### config.mk
export PLATFORM = asap7
export DESIGN_NAME = if_id_stage
export DESIGN_NICKNAME = d
export VERILOG_FILES = /design/src/rtl/if_id_stage_pkg.sv /design/src/rtl/if_id_stage_load_use_detect.sv /design/src/rtl/if_id_stage.sv
export SDC_FILE = /design/constraint.sdc
export NUM_CORES = 1
export LEC_CHECK = 0
export BUFFER_PORTS_ARGS = -buffer_cell BUFx2_ASAP7_75t_R
export CORE_MARGIN = 1.2
export CORE_UTILIZATION = 50
export CORNER = BC
export CTS_CLUSTER_DIAMETER = 40
export DETAILED_ROUTE_END_ITERATION = 10
export PLACE_DENSITY = 0.8
export SETUP_SLACK_MARGIN = 30.0
export SLEW_MARGIN = 20
export SYNTH_ARGS = -nofsm -noshare
export SYNTH_HDL_FRONTEND = slang
export SYNTH_SLANG_ARGS = --single-unit
### constraint.sdc
# times in ps, capacitances in fF
create_clock -name clk -period 391 [get_ports clk]
set_clock_uncertainty 20 [all_clocks]
set_input_delay 39.1 -clock clk [delete_from_list [all_inputs] [get_ports clk]]
set_output_delay 39.1 -clock clk [all_outputs]
set_load 10 [all_outputs]
### src/rtl/if_id_stage_pkg.sv
// Shared encodings for the IF/ID pipeline register and its hazard logic.
// Latency: n/a (types, constants and helpers only).
// Backpressure: n/a.
package if_id_stage_pkg;

  localparam int REG_W  = 5;
  localparam int DATA_W = 32;

  localparam logic [5:0] OP_NOP       = 6'h15;
  localparam logic [5:0] OP_RTYPE     = 6'h00;
  localparam logic [5:0] OP_FTYPE     = 6'h01;
  // Stores are identified by the three most significant opcode bits.
  localparam logic [2:0] OP_STORE_PFX = 3'b101;

  typedef enum logic {
    ST_RUN   = 1'b0,
    ST_STALL = 1'b1
  } state_t;

  // Decoded fetch fields carried through the IF/ID register.
  typedef struct packed {
    logic [5:0]        opcode;
    logic [5:0]        funct;
    logic [REG_W-1:0]  rs1;
    logic [REG_W-1:0]  rs2;
    logic [REG_W-1:0]  rd;
    logic [15:0]       imm;
    logic [DATA_W-1:0] pc8;
  } id_fields_t;

  // Register-register ALU/FPU ops and stores read rs2; everything else
  // treats the rs2 field as don't-care.
  function automatic logic uses_rs2(input logic [5:0] op);
    return (op == OP_RTYPE) || (op == OP_FTYPE) || (op[5:3] == OP_STORE_PFX);
  endfunction

endpackage

### src/rtl/if_id_stage_load_use_detect.sv
// Load-use compare between the instruction in IF/ID and a load in ID/EX.
// Latency: purely combinational.
// Backpressure: none; the caller masks the result with its FSM state.
module load_use_detect
  import if_id_stage_pkg::*;
(
  input  logic             d_valid,
  input  logic [5:0]       d_opcode,
  input  logic [REG_W-1:0] d_rs1,
  input  logic [REG_W-1:0] d_rs2,
  input  logic             ex_mem_read,
  input  logic [REG_W-1:0] ex_rd,
  output logic             hazard_raw
);

  logic rs1_match;
  logic rs2_match;

  // r0 is hardwired, so a load targeting it never creates a dependency.
  always_comb begin
    rs1_match  = (ex_rd == d_rs1);
    rs2_match  = uses_rs2(d_opcode) && (ex_rd == d_rs2);
    hazard_raw = d_valid && ex_mem_read && (ex_rd != '0) && (rs1_match || rs2_match);
  end

endmodule

### src/rtl/if_id_stage.sv
// IF/ID pipeline register with load-use stall, flush and external stall control.
// Latency: one cycle from f_* to d_*; pc_hold/id_bubble are combinational.
// Backpressure: ext_stall or a load-use hazard freezes IF/ID and holds the PC; flush wins over both.
// Optional: define IF_ID_PERF_CNT_EN to add saturating stall_cnt/flush_cnt outputs.
module if_id_stage
  import if_id_stage_pkg::*;
#(
  parameter logic [5:0] NOP_OPCODE = OP_NOP,
  parameter int         STALL_MAX  = 1
)
(
  input  logic              clk,
  input  logic              reset,
  input  logic [5:0]        f_opcode,
  input  logic [5:0]        f_function,
  input  logic [REG_W-1:0]  f_rs1,
  input  logic [REG_W-1:0]  f_rs2,
  input  logic [REG_W-1:0]  f_rd,
  input  logic [15:0]       f_imm,
  input  logic [DATA_W-1:0] f_pc8,
  input  logic              flush,
  input  logic              ext_stall,
  input  logic              ex_mem_read,
  input  logic [REG_W-1:0]  ex_rd,
  output logic              pc_hold,
  output logic              id_bubble,
  output logic              d_valid,
  output logic [5:0]        d_opcode,
  output logic [5:0]        d_function,
  output logic [REG_W-1:0]  d_rs1,
  output logic [REG_W-1:0]  d_rs2,
  output logic [REG_W-1:0]  d_rd,
  output logic [15:0]       d_imm,
  output logic [DATA_W-1:0] d_pc8
`ifdef IF_ID_PERF_CNT_EN
  ,
  output logic [31:0]       stall_cnt,
  output logic [31:0]       flush_cnt
`endif
);

  localparam int CW = (STALL_MAX > 1) ? $clog2(STALL_MAX) : 1;

  id_fields_t    id_q;
  id_fields_t    f_in;
  id_fields_t    bubble;
  state_t        state;
  state_t        state_nxt;
  logic [CW-1:0] cnt;
  logic [CW-1:0] cnt_nxt;
  logic          hazard_raw;
  logic          hazard;
  logic          load_en;

  assign f_in   = '{opcode: f_opcode, funct: f_function, rs1: f_rs1, rs2: f_rs2,
                    rd: f_rd, imm: f_imm, pc8: f_pc8};
  assign bubble = '{opcode: NOP_OPCODE, default: '0};

  load_use_detect u_load_use_detect (
    .d_valid     (d_valid),
    .d_opcode    (id_q.opcode),
    .d_rs1       (id_q.rs1),
    .d_rs2       (id_q.rs2),
    .ex_mem_read (ex_mem_read),
    .ex_rd       (ex_rd),
    .hazard_raw  (hazard_raw)
  );

  // Stall FSM state and stall-cycle counter.
  always_ff @(posedge clk or posedge reset) begin
    if (reset) begin
      state <= ST_RUN;
      cnt   <= '0;
    end else begin
      state <= state_nxt;
      cnt   <= cnt_nxt;
    end
  end

  // Next-state, IF/ID load enable and hold/bubble outputs by edge priority.
  always_comb begin
    state_nxt = state;
    cnt_nxt   = cnt;
    load_en   = 1'b0;
    hazard    = hazard_raw && (state == ST_RUN);
    pc_hold   = !flush && (ext_stall || hazard);
    id_bubble = !flush && !ext_stall && hazard;
    if (flush) begin
      state_nxt = ST_RUN;
      cnt_nxt   = '0;
    end else if (ext_stall) begin
      // Everything, including the stall counter, is frozen.
      state_nxt = state;
    end else if (hazard) begin
      state_nxt = ST_STALL;
      cnt_nxt   = '0;
    end else if (state == ST_STALL) begin
      if (cnt == CW'(STALL_MAX - 1)) begin
        state_nxt = ST_RUN;
        cnt_nxt   = '0;
        load_en   = 1'b1;
      end else begin
        cnt_nxt = cnt + CW'(1);
      end
    end else begin
      load_en = 1'b1;
    end
  end

  // IF/ID register: flush squashes to a bubble, otherwise load when enabled.
  always_ff @(posedge clk or posedge reset) begin
    if (reset) begin
      id_q    <= bubble;
      d_valid <= 1'b0;
    end else if (flush) begin
      id_q    <= bubble;
      d_valid <= 1'b0;
    end else if (load_en) begin
      id_q    <= f_in;
      d_valid <= 1'b1;
    end
  end

  assign d_opcode   = id_q.opcode;
  assign d_function = id_q.funct;
  assign d_rs1      = id_q.rs1;
  assign d_rs2      = id_q.rs2;
  assign d_rd       = id_q.rd;
  assign d_imm      = id_q.imm;
  assign d_pc8      = id_q.pc8;

`ifdef IF_ID_PERF_CNT_EN
  // Saturating event counters; only reset clears them.
  always_ff @(posedge clk or posedge reset) begin
    if (reset) begin
      stall_cnt <= '0;
      flush_cnt <= '0;
    end else begin
      if (pc_hold && (stall_cnt != 32'hFFFF_FFFF)) stall_cnt <= stall_cnt + 32'd1;
      if (flush && (flush_cnt != 32'hFFFF_FFFF))   flush_cnt <= flush_cnt + 32'd1;
    end
  end
`endif

endmodule

==> key figures, run 1 <==
Cells and area
  – N_diodes: 0
  – Nets@finish: 757
  – Share of cells above drive strength 1: 60.56%
  – Design area: 77.78 um^2
  – Most frequent cells in the layout: 326 x BUFx2, 82 x INVx1, 77 x DFFASRHQNx1, 77 x TIEHIx1, 67 x AO22x2
  – Area Overhead vs Synth: 53.97%
  – Commonest non-fill, non-tap cell in the layout: BUFx2
  – Layout fillers: 400

Clock tree
  – CTS root buf: BUFx2
  – CTS H-tree depth: 3
  – CTS buffer count: 9
  – CTS Buffer Depth: 2
  – Worst-skew pair later-pin latency: 46 ps
  – CTS tree: done
  – Clk sinks: 77
  – Clock slew seen by the registers of the worst setup and hold paths: 28 ps

Worst setup path
  – Top cell by count, worst path: AO21x2
  – Family with the most delay on the worst path: compound AO/OA/AOI/OAI gates
  – Critical path data required time: 332 ps
  – Worst path bufs/invs: 1
  – Critical path class: register to output port
  – CP arrival: 256 ps
  – Maximum fanout along the worst path: 34
  – Worst setup SP type: register
  – Crit-path cells: XOR2x2 > OA211x2 > AO21x2 > AO21x2 > BUFx2
  – Worst stage delay on the critical path: 49 ps
  – Crit-path slowest cell: DFFASRHQNx1
  – Cell count along the critical path: 5
  – Crit end category: output port
  – Reg2Reg Depth: 6

Worst hold path
  – HP Class: primary input to register
  – Worst Hold Depth: 5

Route
  – DR vias/cell: 5.899
  – DR DRC count: 0
  – Initial DRC count: 78
  – Total wire length: 1333 um
  – 1st-pass router iterations: 4
  – Vias: 4418
  – Wire per inst: 1.780 um
  – Post-DRT Antenna Nets: 0

Synthesis
  – Sequential share of the synthesized area: 57.78%
  – Flops & latches, synth: 77
  – Distinct cells, synth: 27
  – Gate Count Post-Synth: 282
  – YS warnings: 1
  – Ys async rst share: 100.0%
  – Mapped Area: 50.52 um^2
  – Syn avg cell area: 0.1791 um^2
  – Ys flop type: DFFASRHQNx1

Global routing
  – Largest net degree at the start of global routing: 75
  – First-pass GRT wire length: 1994 um
  – Total track usage: 10.06%
  – Number of global-route vias before repair: 4204
  – Grt ovf: 0

STA
  – Final Hold Violating Endpoints: 0
  – Measured slew at the worst slew-check pin: 159.3 ps
  – Fin. max-slew vios: 0
  – RSZ-0062 raised after global routing: no
  – Final setup vio count: 0
  – Post-route setup TNS: 0 ps
  – Slew headroom: 50.20%
  – Fin crit share: 80.69%
  – Fmax: 3170 MHz
  – Minimum clock period: 315.5 ps

Flow run
  – MaxCap Viol Count: 0

Floorplan
  – Core footprint: 97.10 um^2
  – Initial Utilization: 52.03%
  – Die Y: 12.45 um
  – IO Count: 163
  – Row count: 36
  – Die area: 155.0 um^2
  – Die Span X: 12.45 um

Placed design
  – DP Area: 65.19 um^2
  – GPL Wtd Cong: 0.5337
  – Hpwl dp: 863.3 um
  – Port Buf Inserts: 162

Power and ir drop
  – VDD IR-drop max: 2.686 mV
  – PD cells: 7640 nW/um^2
  – Leakage: 34.58 nW

Status
  – Run status: complete, no violations
## repair_timing
action / CTS / global route
setup buffers: 0 / 0
hold buffers: 120 / 34
hold endpoints to repair: 76 / 18
resized for setup: 0 / 0
## final timing paths
check | startpoint | end | slack, ps
worst max-delay path | d_rs2[3]$_DFFE_PP0P_ | pc_hold | 75
worst min-delay path | f_opcode[4] | d_opcode[4]$_DFFE_PP1P_ | 5
worst max register to register | d_opcode[2]$_DFFE_PP1P_ | d_rd[0]$_DFFE_PP0P_ | 110
worst min register to register | d_opcode[0]$_DFFE_PP1P_ | d_opcode[0]$_DFFE_PP1P_ | 22
max in group asynchronous | reset | d_rs1[0]$_DFFE_PP0P_ | 238
min in group asynchronous | reset | d_valid$_DFFE_PP0P_ | 11
## tightest hold or removal path, delay by kind of cell
family / cells / cell delay (ps)
AO/OA/AOI/OAI: 1 / 6
buffers and inverters: 4 / 41
## synth_stat cells (2+ instances only)
| master | count | area (um^2) |
|---|---|---|
| AND3x1 | 3 | 0.2624 |
| AND4x1 | 2 | 0.2041 |
| AO21x2 | 2 | 0.2041 |
| AO22x1 | 4 | 0.5249 |
| AO22x2 | 67 | 9.769 |
| AOI22x1 | 3 | 0.4374 |
| BUFx12f | 7 | 1.837 |
| BUFx2 | 3 | 0.2187 |
| BUFx4f | 3 | 0.3499 |
| BUFx6f | 3 | 0.4374 |
| DFFASRHQNx1 | 77 | 29.19 |
| INVx1 | 83 | 3.630 |
| OR3x1 | 3 | 0.2624 |
| XOR2x1 | 9 | 1.575 |
## stage by stage
step	utilization (%)	hold WS, ps	instances	setup WS [ps]	power (mW)
floorplan	-	19.08	358	127.2	0.3594
global placement	67.13	20.47	579	106.5	0.3965
detailed placement	67.13	20.41	579	104.3	0.3977
CTS	77.55	-17.71	715	70.46	0.5839
global route	80.11	1.998	749	63.70	0.6109
finish	80.11	4.989	749	75.50	0.5943
## per-layer routing
metal / GRT usage [%] / routed length (um)
M6: 0 / 0
M2: 21.39 / 425
M4: 4.140 / 191
M5: 4.215 / 84
M7: 0 / 0
M3: 19.86 / 632
## area by class of cell
| cell class | count | area, um^2 | area share, % |
|---|---|---|---|
| Sequential cell | 77 | 29.19 | 37.53 |
| Timing Repair Buffer | 319 | 23.30 | 29.95 |
| Multi-Input combinational cell | 105 | 14.81 | 19.04 |
| Inverter | 83 | 3.645 | 4.686 |
| Tie cell | 77 | 3.368 | 4.330 |
| Tap cell | 72 | 2.100 | 2.699 |
| Clock buffer | 11 | 0.9623 | 1.237 |
| Clock inverter | 5 | 0.4082 | 0.5248 |
## flip-flops by register name, indices dropped and copies added (netlist names)
| register | flops |
|---|---|
| d_opcode | 6 |
| d_rd | 5 |
| d_valid | 1 |
| d_imm | 16 |
| d_pc8 | 32 |
| state | 1 |
| d_rs1 | 5 |
| d_function | 6 |
| d_rs2 | 5 |
## power breakdown
part	leakage, nW	total [mW]	switching [mW]	internal, mW
Clock	0.957	0.167	0.108	0.0593
Combinational	25.4	0.204	0.123	0.0810
Sequential	8.26	0.223	0.00763	0.216
## cells by family (layout without fill, tap and decap cells)
group	count (synthesis)	count (layout)	share of synthesized area (%)
other cells	1	77	0.08658
simple gates	14	14	3.001
buf+inv	99	418	12.81
compound gates	81	81	22.89
xor+xnor	10	10	3.434
flops	77	77	57.78
No activity file was read; power rests on OpenSTA's default activity.
==> run 2, diff against run 1 <==
==> constraint.sdc (replaced) <==
# times in ps, capacitances in fF
create_clock -name clk -period 310 [get_ports clk]
set_clock_uncertainty 20 [all_clocks]
set_input_delay 31 -clock clk [delete_from_list [all_inputs] [get_ports clk]]
set_output_delay 31 -clock clk [all_outputs]
set_load 10 [all_outputs]
==> run 2 against run 1 <==
  * Wire length rose by 20%
  * Clock-buffer cell count rose by 3
  * Worst setup slack got worse by 33 ps
  * Final cell count grew 11%
  * Critical path depth grew 2
  * Sequential cell count stayed put
  * Global-route usage up 0.24 points
  * Critical endpoint is now d_pc8[19]$_DFFE_PP0P_
  * Largest cell class is now non-clock buffers
==> key figures, run 2 (synthesis results as in run 1) <==
Global routing
  – Largest net degree at the start of global routing: 43
  – Number of global-route vias before repair: 4310
  – Total track usage: 10.30%
  – Grt ovf: 0
  – First-pass GRT wire length: 2025 um

Route
  – Vias: 4964
  – Post-DRT Antenna Nets: 0
  – M4 wire len: 204 um
  – Wire length on M3: 811 um
  – DR DRC count: 0
  – WL M2: 491 um
  – DR vias/cell: 5.981
  – 1st-pass router iterations: 4
  – Wire per inst: 1.933 um
  – Total wire length: 1604 um
  – Initial DRC count: 62

Cells and area
  – Layout fillers: 368
  – Most frequent cells in the layout: 402 x BUFx2, 82 x INVx1, 77 x DFFASRHQNx1, 77 x TIEHIx1, 67 x AO22x2
  – Fin util: 86.74%
  – Commonest non-fill, non-tap cell in the layout: BUFx2
  – Area Overhead vs Synth: 66.72%
  – Nets@finish: 838
  – Largest register FFs: 32
  – N_diodes: 0
  – Share of cells above drive strength 1: 64.64%
  – Design area: 84.23 um^2

Worst setup path
  – Maximum fanout along the worst path: 40
  – Critical path class: register to register
  – Critical path data required time: 324 ps
  – Worst setup SP type: register
  – Crit end category: register
  – CP arrival: 281 ps

STA
  – Final setup vio count: 0
  – Slew headroom: 51.31%
  – RSZ-0062 raised after global routing: no
  – Fmax: 3740 MHz
  – Measured slew at the worst slew-check pin: 155.8 ps
  – Final Hold Violating Endpoints: 0
  – Fin crit share: 86.25%
  – Setup WS post-layout: 42.63 ps
  – Post-route setup TNS: 0 ps
  – Minimum clock period: 267.4 ps
  – Fin. max-slew vios: 0

Floorplan
  – IO Count: 163
  – Initial Utilization: 52.03%
  – Die Y: 12.45 um
  – Core footprint: 97.10 um^2
  – Die area: 155.0 um^2
  – Die Span X: 12.45 um
  – Row count: 36

Placed design
  – Port Buf Inserts: 162
  – Hpwl dp: 892.2 um
  – DP Area: 65.62 um^2
  – GPL Wtd Cong: 0.5413
  – Worst slack, placed: 54.87 ps

Status
  – Run status: complete, no violations

Clock tree
  – Worst-skew pair later-pin latency: 46 ps
  – CTS tree: done
  – CTS root buf: BUFx2
  – CTS H-tree depth: 3
  – Clock slew seen by the registers of the worst setup and hold paths: 27 ps
  – CTS Buffer Depth: 2
  – CTS buffer count: 9
  – Clk sinks: 77

Flow run
  – MaxCap Viol Count: 0

Power and ir drop
  – Switching part of the total: 37.35%
  – Leakage: 39.33 nW
  – Net switching power: 0.3033 mW
  – Seq pwr share: 34.8%
  – VDD IR-drop max: 3.490 mV
  – Clk pwr share: 30.0%
  – PD cells: 9641 nW/um^2
  – Logic pwr share: 35.2%
  – Int Power: 0.5087 mW

Worst hold path
  – HP Class: primary input to register
run 2: changes by cell type in the layout (fill, tap and decap cells not counted), sizes merged:
cell  before  now
INV       88   85
AO21       2    3
BUF      330  413
run 2: critical path: stages, from the launching register on:
cell         delay [ps]
DFFASRHQNx1          48
XOR2x2               22
OA211x2              24
AO21x2               26
AOI211x1             16
BUFx3                37
AO22x1               32
BUFx2                15
run 2: path summary, 6_finish.rpt:
kind	startpoint	endpoint	slack, ps	depth (start not counted)
max	d_rs2[3]$_DFFE_PP0P_	d_pc8[19]$_DFFE_PP0P_	43	7
min	f_pc8[21]	d_pc8[21]$_DFFE_PP0P_	3	5
max reg2reg	d_rs2[3]$_DFFE_PP0P_	d_pc8[19]$_DFFE_PP0P_	43	7
min reg2reg	d_opcode[0]$_DFFE_PP1P_	d_opcode[0]$_DFFE_PP1P_	24	1
max in group asynchronous	reset	d_imm[5]$_DFFE_PP0P_	166	5
min in group asynchronous	reset	d_pc8[26]$_DFFE_PP0P_	9	4
run 2: area by class of cell:
cell class                 count  area [um^2]  area share (%)
tie                           77        3.368           3.999
timing repair buffer         399        29.38           34.88
clock buffer                  14        1.502           1.783
sequential                    77        29.19           34.65
tap                           72        2.100           2.493
multi-input combinational    106        14.90           17.69
inverter                      83        3.645           4.328
clock inverter                 2       0.1458          0.1731
run 2: stage by stage:
| stage | instances | hold WS, ps | total power [mW] |
|---|---|---|---|
| after floorplan | 358 | 11.78 | 0.4533 |
| after global placement | 582 | 20.61 | 0.5014 |
| after detailed placement | 582 | 20.93 | 0.5033 |
| after CTS | 723 | -25.04 | 0.7739 |
| after global routing | 830 | 1.212 | 0.8336 |
| final | 830 | 2.878 | 0.8120 |
run 2: power groups by stage:
stage	Clock, mW	Combinational [mW]	Sequential, mW
finish	0.244	0.286	0.283
global route	0.256	0.294	0.283
CTS	0.243	0.249	0.282
detailed placement	0	0.214	0.290
global placement	0	0.212	0.289
floorplan	0	0.164	0.289
run 2: per-layer routing:
metal / share of wire, % / GRT usage (%)
M2: 31 / 21.03
M3: 51 / 20.38
M4: 13 / 4.874
M5: 6.0 / 4.566
M6: 0 / 0
M7: 0 / 0
run 2: repair_timing:
action | in CTS | in global routing
hold buffers | 123 | 107
gates resized for setup | 1 | 0
setup buffers | 1 | 0
setup endpoints to repair | 1 | 0
endpoints found under the hold margin | 115 | 51
